`config.mk`:
```
export PLATFORM = ihp-sg13g2
export DESIGN_NAME = alu_seq
export DESIGN_NICKNAME = d
export VERILOG_FILES = /design/src/rtl/alu_seq.sv
export SDC_FILE = /design/constraint.sdc
export NUM_CORES = 1
export LEC_CHECK = 0
export BUFFER_PORTS_ARGS = -buffer_cell sg13g2_buf_2
export CAP_MARGIN = 10
export CORE_MARGIN = 20
export CORE_UTILIZATION = 45
export CTS_BUF_LIST = sg13g2_buf_8
export DETAILED_ROUTE_END_ITERATION = 10
export GPL_TIMING_DRIVEN = 0
export PLACE_DENSITY = 0.68
export SYNTH_ARGS = -nofsm -noshare
export SYNTH_HDL_FRONTEND = slang
export SYNTH_SLANG_ARGS = --single-unit
```
`constraint.sdc`:
```
create_clock -name clk -period 1.1 [get_ports clk]
set_input_delay 0.22 -clock clk [delete_from_list [all_inputs] [get_ports clk]]
set_output_delay 0.22 -clock clk [all_outputs]
set_load 0.02 [all_outputs]
```
`src/rtl/alu_seq.sv`:
```
// Multi-cycle W-bit ALU with valid/ready handshake and a 1-bit/cycle iterative shifter.
// Define ALU_SEQ_ROTATE_EN to enable ROL/ROR on opcodes 0110/0111.
module alu_seq #(
    parameter int unsigned W   = 8,
    parameter int unsigned SHW = $clog2(W)
) (
    input  logic         clk,
    input  logic         rst_n,
    input  logic [3:0]   op_i,
    input  logic [W-1:0] a_i,
    input  logic [W-1:0] b_i,
    input  logic         sc_i,
    input  logic         in_valid,
    output logic         in_ready,
    output logic [W-1:0] rslt,
    output logic         sc_o,
    output logic         pari,
    output logic         zero,
    output logic         out_valid,
    input  logic         out_ready
);

    typedef enum logic [1:0] {StIdle, StShift, StDone} state_t;

    state_t         state_q, state_d;
    logic [W-1:0]   rslt_q, rslt_d;
    logic           sc_q, sc_d;
    logic [SHW-1:0] cnt_q, cnt_d;
    logic           left_q, left_d;
    logic           rot_q, rot_d;
    logic           bne_q, bne_d;
    logic           taken_q, taken_d;

    logic           accept;
    logic           load_shift, load_left, load_rot;
    logic [W-1:0]   load_val;
    logic           load_sc;
    logic [W:0]     sum;
    logic           fill;

    assign in_ready = (state_q == StIdle) || ((state_q == StDone) && out_ready);
    assign accept   = in_valid && in_ready;
    assign sum      = {1'b0, a_i} + {1'b0, b_i} + {{W{1'b0}}, sc_i};

    // Decode the incoming request and its immediate (non-iterative) result.
    always_comb begin
        load_shift = 1'b0;
        load_left  = 1'b0;
        load_rot   = 1'b0;
        case (op_i)
            4'b1010: begin load_shift = 1'b1; load_left = 1'b1; end
            4'b1011: load_shift = 1'b1;
`ifdef ALU_SEQ_ROTATE_EN
            4'b0110: begin load_shift = 1'b1; load_left = 1'b1; load_rot = 1'b1; end
            4'b0111: begin load_shift = 1'b1; load_rot = 1'b1; end
`endif
            default: ;
        endcase

        load_val = '0;
        load_sc  = 1'b0;
        case (op_i[3:1])
            3'b000:  {load_sc, load_val} = sum;
            3'b001:  load_val = b_i;
            3'b010:  load_val = a_i ^ b_i;
            3'b110:  load_val = op_i[0] ? b_i : '0;
            3'b111:  load_val = a_i & b_i;
            default: load_val = '0;
        endcase
        if (load_shift) begin
            load_val = a_i;
            load_sc  = 1'b0;
        end
    end

    always_comb begin
        state_d = state_q;
        rslt_d  = rslt_q;
        sc_d    = sc_q;
        cnt_d   = cnt_q;
        left_d  = left_q;
        rot_d   = rot_q;
        bne_d   = bne_q;
        taken_d = taken_q;
        fill    = rot_q ? (left_q ? rslt_q[W-1] : rslt_q[0]) : 1'b0;

        case (state_q)
            StIdle, StDone: begin
                if (accept) begin
                    rslt_d  = load_val;
                    sc_d    = load_sc;
                    cnt_d   = load_shift ? b_i[SHW-1:0] : '0;
                    left_d  = load_left;
                    rot_d   = load_rot;
                    bne_d   = (op_i == 4'b1100);
                    taken_d = |a_i;
                    state_d = (load_shift && (b_i[SHW-1:0] != '0)) ? StShift : StDone;
                end else if (state_q == StDone && out_ready) begin
                    state_d = StIdle;
                end
            end
            StShift: begin
                if (left_q) begin
                    {sc_d, rslt_d} = {rslt_q, fill};
                end else begin
                    {rslt_d, sc_d} = {fill, rslt_q};
                end
                cnt_d = cnt_q - 1'b1;
                if (cnt_q == SHW'(1)) begin
                    state_d = StDone;
                end
            end
            default: state_d = StIdle;
        endcase
    end

    always_ff @(posedge clk or negedge rst_n) begin
        if (!rst_n) begin
            state_q <= StIdle;
            rslt_q  <= '0;
            sc_q    <= 1'b0;
            cnt_q   <= '0;
            left_q  <= 1'b0;
            rot_q   <= 1'b0;
            bne_q   <= 1'b0;
            taken_q <= 1'b0;
        end else begin
            state_q <= state_d;
            rslt_q  <= rslt_d;
            sc_q    <= sc_d;
            cnt_q   <= cnt_d;
            left_q  <= left_d;
            rot_q   <= rot_d;
            bne_q   <= bne_d;
            taken_q <= taken_d;
        end
    end

    assign rslt      = rslt_q;
    assign sc_o      = sc_q;
    assign pari      = ^rslt_q;
    // BNE reports the branch-taken flag instead of the zero test of its (always zero) result.
    assign zero      = bne_q ? taken_q : ~|rslt_q;
    assign out_valid = (state_q == StDone);

endmodule

```
== Yosys cells after proc, flatten, opt, wreduce, memory -nomap -nowiden ==
Index checks and enable logic that the tools add are counted.

* Word-level logic and storage cells: 64
* Bits of input ports: 25
* Register bits after elaboration: 17
* Output and inout bits: 13

* Add/subtract/negate cells: 3
* Equal/unequal tests: 13
* Reductions and logical operators: 17
* Muxes and demuxes: 22
* Bitwise operators: 2

{| class="wikitable"
|+ Operators by type and width
! kind !! count
|-
| $pmux 8 s5 || 1
|-
| $mux 8 || 4
|-
| $pmux 8 s2 || 1
|-
| $reduce_or 8->1 || 2
|-
| $eq 4x4->1 const B || 3
|-
| $add 8x8->9 || 1
|-
| $add 9x1->9 || 1
|-
| $and 8x8->8 || 1
|-
| $mux 2 || 4
|-
| $reduce_xor 8->1 || 1
|-
| $xor 8x8->8 || 1
|-
| $mux 1 || 7
|-
| $eq 3x1->1 const B || 2
|-
| $eq 3x3->1 const B || 2
|-
| $mux 3 || 2
|-
| $pmux 3 s2 || 1
|-
| $reduce_and 2->1 || 3
|-
| $ne 2x2->1 const B || 2
|-
| $pmux 2 s2 || 1
|-
| $reduce_or 2->1 || 2
|-
| $eq 3x2->1 const B || 1
|-
| $logic_and 1x1->1 || 3
|-
| $logic_not 3->1 || 1
|-
| $ne 3x3->1 const B || 1
|-
| 9 further kinds || 9
|}

== Longest topological paths before layout ==
Gate-level depths: netlist (run 1).

* Depth in word-level cells: 7
* Mapped depth: 8
* Gate-level depth less buffers: 7

== Least setup slack after synthesis (run 1) ==
No wires, ideal clock.

* Path type: input to register
* Start point: in b_i[1]
* End point: reg rslt_q[4], in the netlist rslt[4]
* Stages on the path: 8
* Slack: -24 ps
* Setup time: 125 ps
* Arrival: 1,000 ps
* Required time: 975 ps
* Path buffers: 1
* Cells stage by stage: buf_8 -> nand2_2 -> and3_1 -> o21ai_1 -> nand2_2 -> xnor2_1 -> a221oi_1 -> o21ai_1

* Longest elaborated chain between the ends: 6

{| class="wikitable"
|+ RTL lines
! item !! RTL line !! source
|-
| from (decl) || 11 || <nowiki>input logic [W-1:0] b_i,</nowiki>
|-
| $add 8x8->9 || 43 || <nowiki>assign sum = {1'b0, a_i} + {1'b0, b_i} + {{W{1'b0}}, sc_i};</nowiki>
|-
| $add 9x1->9 || 43 ||
|-
| $pmux 8 s5 || 62 || <nowiki>case (op_i[3:1])</nowiki>
|-
| $mux 8 || 70 || <nowiki>if (load_shift) begin</nowiki>
|-
| $mux 8 || 89 || <nowiki>if (accept) begin</nowiki>
|-
| $pmux 8 s2 || 87 || <nowiki>case (state_q)</nowiki>
|-
| to (signal assigned) || 129 || <nowiki>rslt_q <= rslt_d;</nowiki>
|-
| to (decl) || 26 || <nowiki>logic [W-1:0] rslt_q, rslt_d;</nowiki>
|}

Every way passes these cells. The select of a mux whose other input is x is not followed.
A chain may end at the register's enable or synchronous reset.

== Final worst setup path (run 1) ==
* Start point: in a_i[7]
* End point: reg rslt_q[7], in the netlist rslt[7]

* Longest elaborated chain between the ends: 6
* Elaborated cells between the ends (all ways): 8
* Classes of those cells: 2 x add/sub; 4 x mux; 2 x bitwise

{| class="wikitable"
|+ RTL lines
! item !! RTL line !! source
|-
| from (decl) || 10 || <nowiki>input logic [W-1:0] a_i,</nowiki>
|-
| $add 8x8->9 || 43 ||
|-
| $add 9x1->9 || 43 ||
|-
| $pmux 8 s5 || 62 ||
|-
| $mux 8 * || 70 ||
|-
| $mux 8 * || 89 ||
|-
| $pmux 8 s2 * || 87 ||
|}

Every way passes the cells marked *; elsewhere a longest branch is shown, timed or not. The select of a mux whose other input is x is not followed.

==> results of run 1 <==
==> worst paths after layout <==
path	startpoint	to	cells after the start
max	a_i[7]	rslt[7]	8
min	rst_n	taken_q	1
max reg2reg	state_q[0]	rslt[2]	5
min reg2reg	cnt_q[1]	cnt_q[1]	2
max in group asynchronous	rst_n	rslt[2]	3
min in group clk	in_valid	state_q[1]	3
==> metal layers <==
| layer | GRT usage | share of wire | routed length, um |
|---|---|---|---|
| Metal5 | 0 | 0.00044 | 4 |
| Metal4 | 0.000591 | 0.059 | 543 |
| Metal3 | 0.106 | 0.41 | 3740 |
| Metal2 | 0.200 | 0.53 | 4840 |
==> layout make-up <==
class                   count  area [um2]
repair buffers             90        1010
fillers                   390        2480
clock inverters             3        16.3
clock buffers               5         118
plain buffers              16         339
flip-flops and latches     17         851
multi-input cells         218        2330
inverters                  13        76.2
==> through the flow <==
stage                     cell area (um2)  utilization
after floorplan                      3420            -
after global placement               3660        0.507
after detailed placement             3790        0.525
after CTS                            4470        0.619
after global routing                 4740        0.656
final                                4740        0.656
==> cell families (layout without fill, tap and decap cells) <==
kind of cell	Yosys count	in the layout
DFF	17	17
and+or+nand+nor	103	103
muxes	7	7
xor gates and xnor gates	20	20
buffers and inverters	33	127
AOI/OAI and AO/OA	88	88
==> registers in the layout (all words and copies together) (netlist names) <==
| name | count |
|---|---|
| state_q | 2 |
| bne_q | 1 |
| left_q | 1 |
| taken_q | 1 |
| rslt | 8 |
| sc_o | 1 |
| cnt_q | 3 |
==> layout by cell type, fill, tap and decap left out, types with 6 or more instances in the layout <==
master | Yosys | routed
nor2_1 | 21 | 17
a21oi_1 | 21 | 17
buf_16 | 1 | 9
a22oi_1 | 7 | 7
nand2_1 | 22 | 17
buf_1 | 7 | 59
nand2b_1 | 8 | 7
mux2_1 | 7 | 7
nand2_2 | 4 | 9
dfrbpq_1 | 17 | 7
buf_8 | 3 | 15
nor2b_1 | 9 | 6
a221oi_1 | 12 | 12
xnor2_1 | 15 | 15
a21o_1 | 8 | 8
nand3_1 | 10 | 10
dfrbpq_2 | 0 | 10
inv_1 | 13 | 15
buf_2 | 3 | 24
o21ai_1 | 39 | 39
==> critical path, cell delays in order <==
cell and delay, ns:
buf_1 0.08, buf_1 0.18, xnor2_1 0.22, o21ai_1 0.11, nand2_1 0.05, nand3_1 0.12, a22oi_1 0.11, nand3_1 0.07
==> where the power goes <==
part	switching, mW	total, mW	internal, mW
logic	0.510	1.01	0.498
clock network	0.178	0.520	0.342
registers	0.0884	1.08	0.991
==> repair_timing <==
action | in CTS | in global routing
pin swaps | 31 | 34
setup endpoints to repair | 18 | 17
setup buffers | 28 | 24
gates resized for setup | 64 | 26
gates cloned | 0 | 0
==> qor.yml, run 1 <==
status: "finished with violations"
violations: "negative setup slack"
syn_nets: 293
ff2ff_setup_slack_ns: 0.02
syn-instance-count: 268
fmax_mhz: 871
io_buffers: 27
critical_path_class: "in -> reg"
synth.distinct_cells: 30
grt.total_usage: 0.0736
dp.cells: 313
synth_comb_area_leader: "compound AO/OA/AOI/OAI gates"
drv_fanout: 0
gp_congestion: 0.499
vdd_drop_max_mv: 6.77
startpoint_type: "input pin"
pre_cts_slack_ns: -0.621
hold_ws_ns: 0.281
vias: 2279
grt_max_degree: 9
setup_tns_ns: -0.0835
clock_path_buffers: 2
power_leakage_nw: 192
yosys.cell_count.top_type: "o21ai_1"
ys.warnings.count: 1
yosys.area_share.simple: 0.264
hold_class: "in -> async"
setup_viol: 4
synth_commonest_cells: "o21ai_1, nand2_1, a21oi_1, nor2_1, dfrbpq_1"
routedWlPerCell_um: 25.2
finalCriticalPeriod_ns: 1.15
via_per_inst: 6.30
cts_buffers: 5
drtPass1Iterations: 4
synth-xor-area-share: 0.0850
start_util: 0.473
hold_viol: 0
fin_nets: 386
fp.dieArea_um2: 16200
die_x_um: 127
rsz0062_at_grt: "yes"
period_share: 1.04
hpwl_um: 6400
end_kind: "flip-flop"
worst_ep_arrival_time_ns: 1.16
tightest_slew_ns: 0.305
areaGrowthSynthToFinish_pct: 38.8
grt_antenna_before_repair: 0
drive_above_1_share: 0.249
dr.first_iter.drc_count: 159
grt_first_pass_wirelength_um: 13500
synth_area_leader_cell: "dfrbpq_1"
ctsHoldBuffers: 0
h-tree-depth: 2
yosys-mux-area-fraction: 0.0372
cellPowerDensity_nw_per_um2: 550
routed_wl_um: 9130
slew_headroom: 0.878
ant_nets: 0
max_cap_violations: 0
num_rows: 22
grt_pass1_vias: 2122
n_antenna_cell: 0
core_um2: 7220
worstSkewPairLatency_ns: 0.14
dieHeight_um: 127
yosys_register_bits: 17
required_ns: 1.11
fin_skew_ns: 0.00170
clkSinkCount: 17
synth_area_um2: 3420
io_pins: 38
synth_compound_area_frac: 0.267
path_max_fanout: 8
syn_area_per_cell_um2: 12.7
overflow: 0
fin_total_pwr_mw: 2.61
cts_tree: "done"
layout_setup_ws_ns: -0.0481
cts-root-buf: "buf_8"
yosysSeqAreaShare: 0.244
nWellTaps: 0
post-route-drc-count: 0
synth.top_cell.area_share: 0.244
slew_violations: 0
synth-main-ff-cell: "dfrbpq_1"
clk_pin_slew_ns: 0.03
final_cells: 362
synthTopCellsByArea: "dfrbpq_1, o21ai_1, xnor2_1, a21oi_1, a221oi_1"
Note: power is estimated with default switching activity, not from simulation.
==> run 2: changes to the inputs <==
--- a/config.mk
+++ b/config.mk
@@ -16,3 +16,4 @@
 export SYNTH_ARGS = -nofsm -noshare
 export SYNTH_HDL_FRONTEND = slang
 export SYNTH_SLANG_ARGS = --single-unit
+export TNS_END_PERCENT = 5
==> qor.yml, run 2 (synthesis results as in run 1) <==
drv_fanout: 0  # unchanged
core_um2: 7220  # unchanged
hold_ws_ns: 0.278  # -0.00282 ns
drive_above_1_share: 0.228  # -0.0211
startpoint_type: "input pin"
nWellTaps: 0  # unchanged
io_buffers: 27  # unchanged
cts_tree: "done"
setup_viol: 11  # +7
power_leakage_nw: 212  # +10%
largest_reg_flops: 8  # unchanged
via_per_inst: 6.40  # +1.7%
ctsHoldBuffers: 0  # unchanged
end_kind: "flip-flop"
h-tree-depth: 2  # unchanged
grt_antenna_before_repair: 0  # unchanged
areaGrowthSynthToFinish_pct: 25.5
post-route-drc-count: 0  # unchanged
finalCriticalPeriod_ns: 1.19  # +0.0394 ns
dr.first_iter.drc_count: 124  # -22%
slew_violations: 0  # unchanged
seq_area_um2: 838  # -1.5%
wl_metal3_um: 3580  # -4.3%
slowest_delay_ns: 0.14  # -0.08 ns
fillCellCount: 414  # +6.2%
multiInputGateArea_um2: 2290  # -1.6%
fin_skew_ns: 0.00206  # +0.000362 ns
setup_tns_ns: -0.594  # -0.510 ns
cts-root-buf: "buf_8"
io_pins: 38  # unchanged
routedWlPerCell_um: 25.3  # +0.16%
metal2_length_um: 4320  # -11%
status: "finished with violations"
ant_nets: 0  # unchanged
tightest_slew_ns: 0.293  # -0.0123 ns
routed_wl_um: 8440  # -7.6%
hold_class: "in -> async"
path_buf_inv: 3  # +1
path_max_fanout: 8  # unchanged
path_cells: "buf_2 -> buf_2 -> buf_4 -> a21o_1 -> nand2_1 -> mux2_1 -> a21oi_1 -> a221oi_1 -> a21oi_1 -> mux2_1"
mostFrequentLayoutCells: "o21ai_1, buf_2, buf_1"
vdd_drop_max_mv: 6.12  # -9.5%
worst_ep_arrival_time_ns: 1.21  # +0.05 ns
critical-path-top-delay-family: "compound AO/OA/AOI/OAI gates"
overflow: 0  # unchanged
violations: "negative setup slack"
wl_metal4_um: 498  # -8.3%
num_rows: 22  # unchanged
fmax_mhz: 842  # -3.3%
hold_viol: 0  # unchanged
hpwl_um: 6400  # unchanged
cts_buffers: 5  # unchanged
gp_congestion: 0.499  # unchanged
rsz0062_at_grt: "yes"
start_util: 0.473  # unchanged
slowest_stage: "a21o_1"
vias: 2139  # -6.1%
grt_pass1_vias: 2090  # -1.5%
dieHeight_um: 127  # unchanged
worstSkewPairLatency_ns: 0.14  # about the same
highest_layer: "Metal5"
cellPowerDensity_nw_per_um2: 588  # +6.8%
clkSinkCount: 17  # unchanged
fp.dieArea_um2: 16200  # unchanged
die_x_um: 127  # unchanged
fin_total_pwr_mw: 2.52  # -3.4%
clk_pin_slew_ns: 0.03  # about the same
grt_max_degree: 9  # unchanged
slew_headroom: 0.883  # +0.00491
n_antenna_cell: 0  # unchanged
layout_setup_ws_ns: -0.0876  # -0.0394 ns
grt_first_pass_wirelength_um: 13200  # -2.2%
required_ns: 1.12  # about the same
fin_nets: 358  # -7.3%
drtPass1Iterations: 4  # unchanged
max_cap_violations: 0  # unchanged
clock_path_buffers: 2  # unchanged
grt.total_usage: 0.0721  # -0.00153
critical_path_class: "in -> reg"
layout_commonest_cell: "o21ai_1"
period_share: 1.08  # +0.0358
[run 2: cell count changes in the layout (fill, tap and decap cells not counted), sizes merged]
cell,change
buf,-28
[run 2: through the flow]
stage                     worst slack (ns)  area, um2  utilization  cells
after CTS                          -0.0950       4260        0.590    334
final                              -0.0876       4290        0.593    334
after global placement              -0.294       3660        0.507    295
after detailed placement            -0.621       3790        0.525    313
after floorplan                   -0.00241       3420            -    268
after global routing                -0.154       4290        0.593    334
[run 2: final cells by class]
class | instances | share of cell area
clock buffers | 5 | 0.0275
multi-input cells | 218 | 0.535
repair buffers | 61 | 0.159
plain buffers | 17 | 0.0631
clock inverters | 3 | 0.00381
inverters | 13 | 0.0165
flip-flops and latches | 17 | 0.196
[run 2: layer usage]
metal,vias up,track usage
Metal5,-,0
Metal4,4,0.00296
Metal3,80,0.105
Metal2,960,0.192
Metal1,1095,-
[run 2: power by group]
| part | internal (mW) | switching [mW] |
|---|---|---|
| clock network | 0.343 | 0.183 |
| logic | 0.443 | 0.472 |
| registers | 0.978 | 0.102 |
[run 2: worst register-to-register path, stage by stage (launching register included)]
cell	delay [ns]
dfrbpq_2	0.19
buf_8	0.08
o21ai_1	0.12
and2_2	0.15
nand2_2	0.07
buf_8	0.09
buf_16	0.07
nor4_2	0.16
a21o_1	0.12
[run 2: worst paths after layout]
check                      startpoint    endpoint  slack (ns)  cells past startpoint
setup / recovery              op_i[1]     rslt[2]       -0.09                     10
hold / removal                  rst_n     taken_q        0.28                      1
setup reg to reg           state_q[0]       bne_q       -0.07                      8
hold reg to reg              cnt_q[1]    cnt_q[1]        0.31                      2
max in group asynchronous       rst_n     rslt[2]        0.27                      3
min in group clk             in_valid  state_q[1]        0.31                      3
[run 2: what timing repair did]
action | 4_1_cts | 5_1_grt
setup endpoints to repair | 18 | 16
resized for setup | 46 | 5
pin swaps | 13 | 11
setup buffers | 16 | 1
hold endpoints to repair | 0 | 0
